### config.mk
export PLATFORM = ihp-sg13g2
export DESIGN_NAME = dmem_arbiter
export DESIGN_NICKNAME = d
export VERILOG_FILES = /design/src/rtl/dmem_arbiter.sv
export SDC_FILE = /design/constraint.sdc
export NUM_CORES = 1
export LEC_CHECK = 0
export BUFFER_PORTS_ARGS = -buffer_cell sg13g2_buf_2
export CAP_MARGIN = 10
export CORE_UTILIZATION = 23
export CTS_CLUSTER_SIZE = 8
export DETAILED_ROUTE_END_ITERATION = 10
export REMOVE_ABC_BUFFERS = 1
export SETUP_SLACK_MARGIN = 0.05
export SLEW_MARGIN = 20
export SYNTH_ARGS = -nofsm -noshare
export SYNTH_HDL_FRONTEND = slang
export SYNTH_SLANG_ARGS = --single-unit
export TNS_END_PERCENT = 10
### constraint.sdc
create_clock -name clk -period 1 [get_ports clk]
set_input_delay 0.2 -clock clk [delete_from_list [all_inputs] [get_ports clk]]
set_output_delay 0.2 -clock clk [all_outputs]
set_load 0.05 [all_outputs]
### src/rtl/dmem_arbiter.sv
// dmem_arbiter: shares the 32-bit data SPRAM pair (two 16-bit macros) between
// requester A (CPU data path) and requester B (loader/debug port).
// Ports:
//   clk, rst_n                       clock, async active-low reset
//   a_req/a_we/a_addr/a_wdata/a_be   A command (valid/ready, held until a_gnt)
//   a_gnt                            combinational accept for A
//   a_rvalid/a_rdata                 registered read response for A
//   b_*                              same set for requester B
//   mem_addr/mem_wdata/mem_maskwren  registered SPRAM address, data, nibble mask
//   mem_wren/mem_cs                  registered SPRAM write enable, chip select
//   mem_rdata                        SPRAM DATAOUT, valid the cycle after ACCESS
module dmem_arbiter #(
  parameter int unsigned ADDR_W     = 14,
  parameter bit          FIXED_PRIO = 1'b0
) (
  input  logic              clk,
  input  logic              rst_n,
  input  logic              a_req,
  input  logic              a_we,
  input  logic [ADDR_W-1:0] a_addr,
  input  logic [31:0]       a_wdata,
  input  logic [3:0]        a_be,
  output logic              a_gnt,
  output logic              a_rvalid,
  output logic [31:0]       a_rdata,
  input  logic              b_req,
  input  logic              b_we,
  input  logic [ADDR_W-1:0] b_addr,
  input  logic [31:0]       b_wdata,
  input  logic [3:0]        b_be,
  output logic              b_gnt,
  output logic              b_rvalid,
  output logic [31:0]       b_rdata,
  output logic [ADDR_W-1:0] mem_addr,
  output logic [31:0]       mem_wdata,
  output logic [7:0]        mem_maskwren,
  output logic              mem_wren,
  output logic              mem_cs,
  input  logic [31:0]       mem_rdata
);

  localparam int unsigned DATA_W = 32;
  localparam int unsigned BE_W   = 4;
  localparam int unsigned MASK_W = 2 * BE_W;
  localparam logic        OWN_A  = 1'b0;
  localparam logic        OWN_B  = 1'b1;

  typedef enum logic [1:0] {ST_IDLE, ST_ACCESS, ST_WAIT} state_t;

  state_t              state_q, state_d;
  logic                last_q, last_d;
  logic                owner_q, owner_d;
  logic                op_we_q, op_we_d;
  logic [ADDR_W-1:0]   mem_addr_q, mem_addr_d;
  logic [DATA_W-1:0]   mem_wdata_q, mem_wdata_d;
  logic [MASK_W-1:0]   mem_mask_q, mem_mask_d;
  logic                mem_wren_q, mem_wren_d;
  logic                mem_cs_q, mem_cs_d;
  logic                a_rvalid_q, a_rvalid_d;
  logic                b_rvalid_q, b_rvalid_d;
  logic [DATA_W-1:0]   a_rdata_q, a_rdata_d;
  logic [DATA_W-1:0]   b_rdata_q, b_rdata_d;

  logic                ready_c, pick_b_c, a_gnt_c, b_gnt_c, xfer_c;
  logic [BE_W-1:0]     sel_be_c;

  // Arbitration: a lone requester wins; on conflict A wins with fixed
  // priority, otherwise the requester that did not win last time.
  always_comb begin
    ready_c  = (state_q != ST_ACCESS) || op_we_q;
    pick_b_c = b_req && (!a_req || (!FIXED_PRIO && (last_q == OWN_A)));
    a_gnt_c  = ready_c && a_req && !pick_b_c && rst_n;
    b_gnt_c  = ready_c && b_req && pick_b_c && rst_n;
    xfer_c   = a_gnt_c || b_gnt_c;
  end

  // Sequencer next state and registered outputs
  always_comb begin
    state_d     = state_q;
    last_d      = last_q;
    owner_d     = owner_q;
    op_we_d     = op_we_q;
    mem_addr_d  = mem_addr_q;
    mem_wdata_d = mem_wdata_q;
    mem_mask_d  = mem_mask_q;
    mem_wren_d  = mem_wren_q;
    mem_cs_d    = mem_cs_q;
    a_rvalid_d  = 1'b0;
    b_rvalid_d  = 1'b0;
    a_rdata_d   = a_rdata_q;
    b_rdata_d   = b_rdata_q;
    sel_be_c    = b_gnt_c ? b_be : a_be;

    case (state_q)
      ST_ACCESS: begin
        state_d    = op_we_q ? ST_IDLE : ST_WAIT;
        mem_cs_d   = 1'b0;
        mem_wren_d = 1'b0;
      end
      ST_WAIT: begin
        state_d = ST_IDLE;
        if (owner_q == OWN_B) begin
          b_rdata_d  = mem_rdata;
          b_rvalid_d = 1'b1;
        end else begin
          a_rdata_d  = mem_rdata;
          a_rvalid_d = 1'b1;
        end
      end
      default: ;
    endcase

    // A handshake overrides the exit path above (write pipelining, WAIT reuse)
    if (xfer_c) begin
      state_d     = ST_ACCESS;
      owner_d     = b_gnt_c ? OWN_B : OWN_A;
      last_d      = b_gnt_c ? OWN_B : OWN_A;
      op_we_d     = b_gnt_c ? b_we : a_we;
      mem_addr_d  = b_gnt_c ? b_addr : a_addr;
      mem_wdata_d = b_gnt_c ? b_wdata : a_wdata;
      // each byte enable drives the two nibble-mask bits of its byte
      mem_mask_d  = {sel_be_c[3], sel_be_c[3], sel_be_c[2], sel_be_c[2],
                     sel_be_c[1], sel_be_c[1], sel_be_c[0], sel_be_c[0]};
      mem_wren_d  = b_gnt_c ? b_we : a_we;
      mem_cs_d    = 1'b1;
    end
  end

  // State and output registers
  always_ff @(posedge clk or negedge rst_n) begin
    if (!rst_n) begin
      state_q     <= ST_IDLE;
      last_q      <= OWN_B;
      owner_q     <= OWN_A;
      op_we_q     <= 1'b0;
      mem_addr_q  <= '0;
      mem_wdata_q <= '0;
      mem_mask_q  <= '0;
      mem_wren_q  <= 1'b0;
      mem_cs_q    <= 1'b0;
      a_rvalid_q  <= 1'b0;
      b_rvalid_q  <= 1'b0;
      a_rdata_q   <= '0;
      b_rdata_q   <= '0;
    end else begin
      state_q     <= state_d;
      last_q      <= last_d;
      owner_q     <= owner_d;
      op_we_q     <= op_we_d;
      mem_addr_q  <= mem_addr_d;
      mem_wdata_q <= mem_wdata_d;
      mem_mask_q  <= mem_mask_d;
      mem_wren_q  <= mem_wren_d;
      mem_cs_q    <= mem_cs_d;
      a_rvalid_q  <= a_rvalid_d;
      b_rvalid_q  <= b_rvalid_d;
      a_rdata_q   <= a_rdata_d;
      b_rdata_q   <= b_rdata_d;
    end
  end

  assign a_gnt        = a_gnt_c;
  assign b_gnt        = b_gnt_c;
  assign a_rvalid     = a_rvalid_q;
  assign b_rvalid     = b_rvalid_q;
  assign a_rdata      = a_rdata_q;
  assign b_rdata      = b_rdata_q;
  assign mem_addr     = mem_addr_q;
  assign mem_wdata    = mem_wdata_q;
  assign mem_maskwren = mem_mask_q;
  assign mem_wren     = mem_wren_q;
  assign mem_cs       = mem_cs_q;

endmodule
After elaboration in Yosys (flattened, before gate mapping)
Cells that the tools add are included.
{"block": "word_totals", "ff_bits": 126, "out_inout_bits": 124, "word_cells": 49}
{"block": "op_classes", "eq_ne": 3, "muxes": 15, "n_bitwise": 2, "reduce_logical": 16}
{"operator": "$mux W32", "n": 1}
{"operator": "$mux W14", "n": 1}
{"operator": "$mux W1", "n": 9}
{"operator": "$logic_and A1 B1 Y1", "n": 7}
{"operator": "$mux W2", "n": 2}
{"operator": "$mux W4", "n": 1}
{"operator": "$pmux W2 S2", "n": 1}
{"operator": "$reduce_and A2 Y1", "n": 2}
{"operator": "$logic_or A1 B1 Y1", "n": 3}
{"operator": "$reduce_bool A3 Y1", "n": 1}
{"operator": "$eq A2 B1 Y1 const B", "n": 1}
{"operator": "$eq A2 B2 Y1 const B", "n": 1}
{"operator": "$logic_not A1 Y1", "n": 2}
{"operator": "$ne A2 B1 Y1 const B", "n": 1}
{"operator": "$not A1 Y1", "n": 2}
{"operator": "$reduce_bool A2 Y1", "n": 1}

Logic depth before layout (Yosys ltp)
Gate-level depths: netlist (run 1).
{"block": "logic_depth", "ltp_word": 8, "mapped_depth": 6, "ltp_nobuf": 4}

Worst setup path before layout (run 1)
No wires, ideal clock.
{"block": "synth_timing", "path_kind": "register -> register", "startpoint": "register state_q[1]", "endpoint": "register a_rdata_q[10], in the netlist a_rdata[10]", "arrival_time_ps": 832, "required_time_ps": 877, "setup_slack_ps": 44, "stages_incl_launch_ff": 6, "n_path_buf": 2, "period_less_slack_ps": 956, "cell_sequence": "dfrbpq_1 > nor2b_1 > nor2b_1 > buf_4 > buf_8 > mux2_1"}
{"block": "synth_between", "elab_chain_len": 2}
{"element": "start: declaration", "line_no": "50", "text": "state_t state_q, state_d;"}
{"element": "start signal: assignment", "line_no": "146", "text": "state_q <= state_d;"}
{"element": "$eq A2 B2 Y1", "line_no": "94", "text": "case (state_q)"}
{"element": "$reduce_and A2 Y1 (no line)"}
{"element": "end signal: assignment", "line_no": "157", "text": "a_rdata_q <= a_rdata_d;"}
{"element": "end: declaration", "line_no": "61", "text": "logic [DATA_W-1:0] a_rdata_q, a_rdata_d;"}
No other way between the ends.
A chain may end at the register's enable or synchronous reset.

Worst setup path after layout (run 1)
{"block": "layout_timing", "startpoint": "register state_q[0]", "endpoint": "output b_gnt"}
{"block": "layout_between", "elab_chain_len": 5}
{"element": "$ne A2 B1 Y1", "line_no": "70", "text": "ready_c = (state_q != ST_ACCESS) || op_we_q;"}
{"element": "$logic_or A1 B1 Y1", "line_no": "70"}
{"element": "$logic_and A1 B1 Y1 (3 in a row)", "line_no": "73", "text": "b_gnt_c = ready_c && b_req && pick_b_c && rst_n;"}
{"element": "end: declaration", "line_no": "31", "text": "output logic b_gnt,"}
No other way between the ends.

==> flow_metrics.env, run 1 <==
export IMPL_hpwlAfterDp_um=20200
export IMPL_crit_path_start_kind="flop"
export IMPL_firstDrtPassIters=4
export IMPL_cp_max_fo=3
export IMPL_synth_most_common_cell="dfrbpq_1"
export IMPL_p_per_area_mw_per_mm2=1760
export IMPL_num_nets_final=959
export IMPL_crit_buf_inv=2
export IMPL_synth_xor_area_share_pct=0
export IMPL_dieArea_mm2=0.0560
export IMPL_cts_sinks=123
export IMPL_max_stage_delay_ns=0.24
export IMPL_cts_root_buffer="buf_8"
export IMPL_core_rowCount=52
export IMPL_final_setup_tns_ns=-9.38
export IMPL_synth_area_leaders="dfrbpq_1, mux2_1, nand2_1"
export IMPL_synth_ff_type="dfrbpq_1"
export IMPL_yosysWarnings=1
export IMPL_antenna_found_initial=0
export IMPL_wl_per_cell_um=32.0
export IMPL_grt_usage_pct=6.12
export IMPL_cap_violations=0
export IMPL_max_freq_ghz=0.773
export IMPL_worst_skew_pair_late_latency_ns=0.36
export IMPL_violations="fanout limit, setup timing"
export IMPL_max_slew_margin_pct=90.0
export IMPL_start_util_pct=23.7
export IMPL_core_area_mm2=0.0395
export IMPL_first_global_vias=4853
export IMPL_die_y_um=237
export IMPL_ys_seq_elements=123
export IMPL_synth_top_area_share_pct=64.4
export IMPL_io_buffers=261
export IMPL_grt_max_degree=17
export IMPL_avgSynthCellArea_um2=23.3
export IMPL_gr_total_overflow=0
export IMPL_synthMuxAreaShare_pct=12.4
export IMPL_drt_total_wl_um=26400
export IMPL_dpl_worst_slack_ns=-0.121
export IMPL_synth_comb_area_leader="multiplexers"
export IMPL_syn_inst=401
export IMPL_crit_slowest_cell="a221oi_1"
export IMPL_report_final_hold_viol_count=0
export IMPL_drv_fanout=1
export IMPL_slew_viol_final=0
export IMPL_fillers=2398
export IMPL_synth_commonest_cells="dfrbpq_1, nand2_1, mux2_1, a22oi_1, buf_8"
export IMPL_drive_gt1_share_pct=44.2
export IMPL_fin_worst_skew_ns=0.00516
export IMPL_yosysTopAreaCell="dfrbpq_1"
export IMPL_die_x_um=237
export IMPL_ys_types=20
export IMPL_rsz0062_at_grt="yes"
export IMPL_ir_drop_mv=18.4
export IMPL_io_pins=262
export IMPL_cp_end_kind="output port"
export IMPL_cp_arrival_ns=1.09
export IMPL_tightest_slew_ns=0.251
export IMPL_cts_buffers=49
export IMPL_cp_data_required_time_ns=0.80
export IMPL_setup_viol=54
export IMPL_fin_util_pct=37.8
export IMPL_p_leak_nw=1690
export IMPL_period_minus_slack_ns=1.29
export IMPL_cts_buffer_depth=3
export IMPL_syn_area_mm2=0.00936
export IMPL_criticalPathCategory="reg -> out"
export IMPL_vias=4411
export IMPL_areaGrowthSynthToFinish_pct=59.8
export IMPL_diodes=0
export IMPL_place_congestion=0.606
export IMPL_min_path_type="in -> reg"
export IMPL_status="finished, violations left"
export IMPL_cts_tree="built"
export IMPL_synth_seq_area_share_pct=64.4
export IMPL_ctsHtreeMaxLevel=5
export IMPL_yosys_area_share_simple_pct=9.60
export IMPL_period_share_pct=129
export IMPL_drt_initial_drc_count=158
export IMPL_synth_compound_area_share_pct=6.96
export IMPL_grt_pass1_wl_um=37800
export IMPL_tap_cells=0
export IMPL_ant_nets=0
export IMPL_setup_ws_ns=-0.294
export IMPL_crit_chain="nor2b_2, a221oi_1, buf_8, buf_16"
export IMPL_avgViaCountPerCell=5.35
export IMPL_path_clk_slew_ns=0.02
export IMPL_critPathTopFamily="compound AO/OA/AOI/OAI gates"
export IMPL_drc=0
==> worst min-delay path: stages <==
cell and delay (ns):
buf_2 0.06, nand2_1 0.04, nand2_1 0.04
==> cell families (layout without fill, tap and decap cells) <==
group                  Yosys count  after routing
flip-flops                     123            123
AND/OR/NAND/NOR                120            120
multiplexers                    64             64
AO/OA/AOI/OAI                   60             60
buffers and inverters           34            457
==> repair_timing <==
item / in CTS / in global routing
gates cloned: 0 / 0
hold buffers: 48 / 0
setup buffers: 10 / 2
endpoints found under the hold margin: 48 / 0
resized for setup: 19 / 20
setup endpoints to repair: 88 / 185
pin swaps: 2 / 2
==> worst paths after layout <==
| path | slack (ns) | to | depth (start not counted) | startpoint |
|---|---|---|---|---|
| max | -0.29 | b_gnt | 4 | state_q[0]$_DFFE_PN0P_ |
| min | 0.02 | mem_addr[12]$_DFFE_PN0P_ | 3 | a_addr[12] |
| max reg2reg | -0.22 | mem_addr[3]$_DFFE_PN0P_ | 9 | state_q[0]$_DFFE_PN0P_ |
| min reg2reg | 0.30 | mem_cs$_DFFE_PN0P_ | 2 | mem_cs$_DFFE_PN0P_ |
| max in group asynchronous | 0.35 | mem_wdata[19]$_DFFE_PN0P_ | 4 | rst_n |
| min in group asynchronous | 0.30 | a_rdata[10]$_DFFE_PN0P_ | 3 | rst_n |
==> where the power goes <==
part           switching, mW  internal (mW)  total (mW)
clock                   1.86           4.74        6.61
combinational           5.63           3.42        9.05
sequential             0.829           9.78        10.6
total                   8.32           17.9        26.3
==> per-stage QoR <==
stage               area (um^2)  hold WS, ns  instances  power, mW
finish                    15000       0.0186        824       26.3
global route              15000      0.00368        824       27.3
CTS                       14800      0.00593        824       26.2
detailed placement        12300        0.295        713       19.3
global placement          12300        0.288        713       19.2
floorplan                  8770        0.287        372       16.0
==> final cells by class <==
class	instances	area (um^2)	share of cell area (%)
Inverter	5	27.2	0.182
Timing Repair Buffer	398	4660	31.1
Clock inverter	5	27.2	0.182
Sequential cell	123	6030	40.3
Multi-Input combinational cell	244	2720	18.2
Clock buffer	49	1500	10.1
==> placed cells by master, fill, tap and decap left out, drive strengths merged <==
cell type,instances
nand2b,4
inv,10
a21oi,2
dlygate4sd3,48
o21ai,4
nand2,106
buf,399
nand3,3
nor2,3
dfrbpq,123
nor2b,4
a221oi,2
a22oi,50
mux2,64
a21o,2
==> flip-flops by register name, indices dropped and copies added, names as in the netlist <==
signal / cells
op_we_q: 1
state_q: 2
mem_wdata: 32
a_rdata: 32
a_rvalid: 1
mem_maskwren: 4
mem_wren: 1
owner_q: 1
mem_cs: 1
b_rvalid: 1
last_q: 1
b_rdata: 32
mem_addr: 14
==> layer usage <==
layer | global-route usage (%) | share of wire, % | routed length [um]
Metal3 | 10.6 | 48 | 12700
Metal4 | 0 | 1.5 | 386
Metal5 | 0 | 0 | 0
Metal2 | 14.2 | 50 | 13300
No activity file was read; power rests on OpenSTA's default activity.
==> run 2, diff against run 1 <==
--- a/config.mk
+++ b/config.mk
@@ -5,6 +5,7 @@
 export SDC_FILE = /design/constraint.sdc
 export NUM_CORES = 1
 export LEC_CHECK = 0
+export ABC_CLOCK_PERIOD_IN_PS = 1000
 export BUFFER_PORTS_ARGS = -buffer_cell sg13g2_buf_2
 export CAP_MARGIN = 10
 export CORE_UTILIZATION = 23
==> constraint.sdc (replaced) <==
create_clock -name clk -period 1 [get_ports clk]
set_input_delay 0.2 -clock clk [delete_from_list [all_inputs] [get_ports clk]]
set_output_delay 0.2 -clock clk [all_outputs]
set_load 0.01 [all_outputs]
==> run 2 against run 1 <==
  * The flow still finishes with violations (fanout limit, setup timing)
  * Sequential power barely moved
  * Global-route usage is essentially flat
  * Cell area is 5.7% higher
  * Critical path depth up 2
  * Setup slack improved by 0.0025 ns
  * Sequential share of layout area fell by 2.0 points
  * Maximum frequency is 0.20% higher
  * Combinational power is 34% lower
  * Register-to-register slack improved by 0.06 ns
  * Die area is the same
  * First-iteration DRC count grew 56%
  * Critical path type unchanged
  * Highest routed layer unchanged
==> flow_metrics.env, run 2 (synthesis results as in run 1) <==
export IMPL_worstReg2RegStart="state_q[0]$_DFFE_PN0P_"
export IMPL_metal3_usage_pct=10.7
export IMPL_tightest_slew_ns=0.230
export IMPL_start_util_pct=23.7
export IMPL_max_slew_margin_pct=90.8
export IMPL_ant_nets=0
export IMPL_drt_total_wl_um=28900
export IMPL_cp_end_kind="output port"
export IMPL_drc=0
export IMPL_ctsHtreeMaxLevel=5
export IMPL_status="finished, violations left"
export IMPL_diodes=0
export IMPL_io_buffers=261
export IMPL_worstHoldStart="mem_rdata[14]"
export IMPL_cap_violations=0
export IMPL_violations="fanout limit, setup timing"
export IMPL_areaGrowthSynthToFinish_pct=68.9
export IMPL_drt_initial_drc_count=246
export IMPL_final_common_cell="buf_2"
export IMPL_tap_cells=0
export IMPL_die_x_um=237
export IMPL_p_per_area_mw_per_mm2=1470
export IMPL_period_minus_slack_ns=1.29
export IMPL_grtUsagemetal2_pct=14.2
export IMPL_avgViaCountPerCell=5.50
export IMPL_setup_ws_ns=-0.292
export IMPL_drv_fanout=1
export IMPL_core_rowCount=52
export IMPL_crit_path_start_kind="flop"
export IMPL_cts_buffer_depth=3
export IMPL_dpl_worst_slack_ns=-0.274
export IMPL_antenna_found_initial=0
export IMPL_first_global_vias=4966
export IMPL_placed_area_mm2=0.0123
export IMPL_layout_common_cells="buf_2, dfrbpq_1, nand2_1"
export IMPL_num_nets_final=1008
export IMPL_grt_pass1_wl_um=38200
export IMPL_cts_tree="built"
export IMPL_fin_util_pct=40.0
export IMPL_hpwlAfterDp_um=20600
export IMPL_wl_per_cell_um=33.1
export IMPL_place_congestion=0.620
export IMPL_report_final_hold_viol_count=0
export IMPL_cp_arrival_ns=1.09
export IMPL_criticalPathCategory="reg -> out"
export IMPL_stdcell_count=873
export IMPL_grt_util_metal4_pct=0.0853
export IMPL_dr_wl_metal4_um=1050
export IMPL_cts_buffers=49
export IMPL_grt_usage_pct=6.16
export IMPL_critPathLaunch="state_q[0]$_DFFE_PN0P_"
export IMPL_fin_area_mm2=0.0158
export IMPL_period_share_pct=129
export IMPL_wl_metal3_um=13300
export IMPL_rsz0062_at_grt="yes"
export IMPL_grt_max_degree=17
export IMPL_wl_metal2_um=14600
export IMPL_cp_data_required_time_ns=0.80
export IMPL_p_total_mw=23.3
export IMPL_ir_drop_mv=31.3
export IMPL_min_path_type="in -> reg"
export IMPL_firstDrtPassIters=4
export IMPL_cts_root_buffer="buf_8"
export IMPL_dp_cells=714
export IMPL_cp_max_fo=3
export IMPL_dieArea_mm2=0.0560
export IMPL_io_pins=262
export IMPL_vias=4805
export IMPL_die_y_um=237
export IMPL_path_clk_slew_ns=0.02
export IMPL_setup_viol=83
export IMPL_worst_skew_pair_late_latency_ns=0.38
export IMPL_fin_worst_skew_ns=0.0219
export IMPL_p_leak_nw=1660
export IMPL_core_area_mm2=0.0395
export IMPL_busiest_layer="Metal2"
export IMPL_cts_sinks=123
export IMPL_drive_gt1_share_pct=44.7
export IMPL_gr_total_overflow=0
export IMPL_fillers=2312
export IMPL_max_freq_ghz=0.774
export IMPL_slew_viol_final=0
-- run 2: changes by cell type in the layout (fill, tap and decap cells not counted), sizes merged --
cell | before | now
dlygate4sd3 | 48 | 93
buf | 399 | 403
-- run 2: metal layers --
metal | share of wire [%] | up-vias
Metal3 | 46 | 124
Metal5 | 0 | -
Metal2 | 50 | 2245
Metal1 | - | 2436
Metal4 | 3.7 | 0
-- run 2: worst paths after layout --
check | end | slack [ns] | cells after the start
min | a_rdata[14]$_DFFE_PN0P_ | 0.03 | 2
max reg2reg | mem_wdata[5]$_DFFE_PN0P_ | -0.16 | 9
min reg2reg | mem_wren$_DFFE_PN0P_ | 0.30 | 2
max | a_gnt | -0.29 | 6
max in group asynchronous | mem_wdata[1]$_DFFE_PN0P_ | 0.32 | 5
min in group asynchronous | op_we_q$_DFFE_PN0P_ | 0.23 | 2
-- run 2: timing repair --
item,CTS,global route
endpoints found under the setup margin,116,145
hold buffers,49,44
cloned,0,0
pin swaps,3,8
hold endpoints to repair,52,55
resized for setup,23,38
setup buffers,17,6
-- run 2: report_power, final --
group	internal (mW)	total [mW]	switching [mW]
clock network	4.75	6.66	1.91
registers	9.84	10.7	0.842
logic	3.43	5.93	2.49
total	18.0	23.3	5.24
-- run 2: cell type report --
cell class / instances / area [um^2] / share of cell area [%]
repair buffers: 447 / 5460 / 34.5
flip-flops and latches: 123 / 6060 / 38.3
multi-input cells: 244 / 2730 / 17.3
inverters: 5 / 27.2 / 0.172
clock inverters: 5 / 27.2 / 0.172
clock buffers: 49 / 1500 / 9.52
-- run 2: critical path, cell delays in order (launching register included) --
cell and delay [ns]:
dfrbpq_2 0.18, nor2b_2 0.09, buf_1 0.07, a221oi_1 0.12
buf_2 0.12, buf_8 0.08, buf_8 0.07
-- run 2: through the flow --
step                      hold slack (ns)  TNS [ns]
after CTS                        0.000359     -8.78
after floorplan                     0.287   -107.23
after detailed placement            0.292     -5.28
final                              0.0324     -6.05
after global routing             0.000579    -12.89
after global placement              0.286     -2.45
==> run 3, diff against run 2 <==
--- a/config.mk
+++ b/config.mk
@@ -13,6 +13,7 @@
 export DETAILED_ROUTE_END_ITERATION = 10
 export REMOVE_ABC_BUFFERS = 1
 export SETUP_SLACK_MARGIN = 0.05
+export SKIP_LAST_GASP = 1
 export SLEW_MARGIN = 20
 export SYNTH_ARGS = -nofsm -noshare
 export SYNTH_HDL_FRONTEND = slang
==> run 3 against run 2 <==
  * The run still ends with fanout limit, setup timing unresolved
  * Total power is 1.4% lower
  * Combinational power is 3.7% lower
  * Count of clock-buffer cells in the layout stayed put
  * Cell area is 1.5% lower
  * Clock skew is 0.00080 ns higher
  * Global-route usage hardly changed
  * Register-to-register slack worse by 0.03 ns
  * Critical path type unchanged
==> flow_metrics.env, run 3 (synthesis results as in run 1) <==
export IMPL_ant_nets=0
export IMPL_die_x_um=237
export IMPL_fin_util_pct=39.4
export IMPL_diodes=0
export IMPL_drt_total_wl_um=28500
export IMPL_grt_util_metal4_pct=0.202
export IMPL_critPathTopFamily="buffers and inverters"
export IMPL_criticalPathCategory="reg -> out"
export IMPL_drt_initial_drc_count=238
export IMPL_crit_path_start_kind="flop"
export IMPL_cp_end_kind="output port"
export IMPL_cts_tree="built"
export IMPL_die_y_um=237
export IMPL_drv_fanout=1
export IMPL_violations="fanout limit, setup timing"
export IMPL_num_nets_final=1006
export IMPL_cts_buffer_depth=3
export IMPL_cts_sinks=123
export IMPL_p_int_mw=17.8
export IMPL_setup_viol=95
export IMPL_clkPwrFrac_pct=29.0
export IMPL_ir_drop_mv=31.3
export IMPL_tightest_slew_ns=0.231
export IMPL_ctsHtreeMaxLevel=5
export IMPL_fin_area_mm2=0.0156
export IMPL_io_pins=262
export IMPL_avgViaCountPerCell=5.53
export IMPL_tap_cells=0
export IMPL_rsz0062_at_grt="yes"
export IMPL_cp_max_fo=3
export IMPL_metal3_usage_pct=10.7
export IMPL_vias=4815
export IMPL_place_congestion=0.620
export IMPL_final_common_cell="buf_2"
export IMPL_wl_per_cell_um=32.7
export IMPL_comb_power_share_pct=24.9
export IMPL_busiest_layer="Metal2"
export IMPL_cts_root_buffer="buf_8"
export IMPL_max_slew_margin_pct=90.8
export IMPL_hpwlAfterDp_um=20600
export IMPL_gr_total_overflow=0
export IMPL_placed_area_mm2=0.0123
export IMPL_areaGrowthSynthToFinish_pct=66.3
export IMPL_core_area_mm2=0.0395
export IMPL_firstDrtPassIters=4
export IMPL_dp_cells=714
export IMPL_worst_skew_pair_late_latency_ns=0.38
export IMPL_start_util_pct=23.7
export IMPL_antenna_found_initial=0
export IMPL_fillers=2328
export IMPL_final_setup_tns_ns=-6.89
export IMPL_drive_gt1_share_pct=42.3
export IMPL_crit_buf_inv=3
export IMPL_cp_data_required_time_ns=0.80
export IMPL_first_global_vias=4991
export IMPL_crit_slowest_cell="dfrbpq_2"
export IMPL_p_sw_mw=5.17
export IMPL_status="finished, violations left"
export IMPL_cp_arrival_ns=1.07
export IMPL_io_buffers=261
export IMPL_seq_power_share_pct=46.1
export IMPL_fin_worst_skew_ns=0.0227
export IMPL_crit_chain="nor2b_2, a221oi_1, buf_2, buf_8, buf_8"
export IMPL_period_minus_slack_ns=1.27
export IMPL_slew_viol_final=0
export IMPL_dieArea_mm2=0.0560
export IMPL_netSwitchingFraction_pct=22.5
export IMPL_grt_usage_pct=6.18
export IMPL_setup_ws_ns=-0.274
export IMPL_grtUsagemetal2_pct=14.1
export IMPL_drc=0
export IMPL_p_per_area_mw_per_mm2=1470
export IMPL_report_final_hold_viol_count=0
export IMPL_cap_violations=0
export IMPL_path_clk_slew_ns=0.02
export IMPL_period_share_pct=127
export IMPL_max_stage_delay_ns=0.18
export IMPL_multiInputGateArea_mm2=0.00271
export IMPL_grt_max_degree=17
export IMPL_min_path_type="in -> reg"
export IMPL_core_rowCount=52
export IMPL_cts_buffers=49
export IMPL_p_leak_nw=1670
export IMPL_regArea_mm2=0.00603
export IMPL_max_freq_ghz=0.785
export IMPL_grt_pass1_wl_um=38400
export IMPL_timing_critical_path_mode_cell="buf_8"
export IMPL_stdcell_count=871
export IMPL_layout_common_cells="buf_2, dfrbpq_1, nand2_1"
[run 3: power by group through the flow]
stage	clock, mW	sequential [mW]	combinational, mW
global route	7.02	10.8	6.14
detailed placement	0	10.6	5.36
global placement	0	10.6	5.30
finish	6.64	10.6	5.71
CTS	6.74	10.6	5.56
floorplan	0	10.9	1.82
[run 3: layer usage]
| layer | vias up | routed length, um |
|---|---|---|
| Metal2 | 2259 | 14400 |
| Metal1 | 2436 | - |
| Metal5 | - | 1 |
| Metal3 | 118 | 13300 |
| Metal4 | 2 | 839 |
[run 3: path summary, 6_finish.rpt]
path | from | end | slack (ns) | depth (start not counted)
max | state_q[0]$_DFFE_PN0P_ | b_gnt | -0.27 | 5
min | mem_rdata[14] | a_rdata[14]$_DFFE_PN0P_ | 0.03 | 2
max reg2reg | state_q[0]$_DFFE_PN0P_ | mem_wdata[3]$_DFFE_PN0P_ | -0.19 | 10
min reg2reg | mem_wren$_DFFE_PN0P_ | mem_wren$_DFFE_PN0P_ | 0.30 | 2
max in group asynchronous | rst_n | mem_wdata[1]$_DFFE_PN0P_ | 0.32 | 5
min in group asynchronous | rst_n | op_we_q$_DFFE_PN0P_ | 0.23 | 2
[run 3: area by class of cell]
cell class | instances | share of cell area, %
sequential | 123 | 38.7
clock buffer | 49 | 9.66
inverter | 5 | 0.175
multi-input combinational | 244 | 17.4
timing repair buffer | 445 | 33.8
clock inverter | 5 | 0.175
[run 3: what timing repair did]
item                                    4_1_cts  5_1_grt
hold endpoints to repair                     52       55
pin swaps                                     2        3
setup buffers                                17        5
resized for setup                             6       14
hold buffers                                 49       44
endpoints found under the setup margin      116      145
[run 3: worst register-to-register path, stage delays in order (launching register included)]
cell      delay (ns)
dfrbpq_2        0.18
nor2b_2         0.12
a221oi_1        0.10
buf_2           0.12
buf_8           0.08
buf_1           0.07
buf_8           0.08
buf_16          0.08
buf_8           0.08
a22oi_1         0.10
nand2_1         0.08
[run 3: per-stage QoR]
| stage | worst slack [ns] | total power [mW] | hold slack, ns |
|---|---|---|---|
| 2_1_floorplan | -1.41 | 12.7 | 0.287 |
| 3_3_place_gp | -0.0838 | 15.9 | 0.286 |
| 3_5_place_dp | -0.274 | 16.0 | 0.292 |
| 4_1_cts | -0.310 | 22.9 | 0.000359 |
| 5_1_grt | -0.338 | 23.9 | 0.000634 |
| 6_report | -0.274 | 22.9 | 0.0332 |
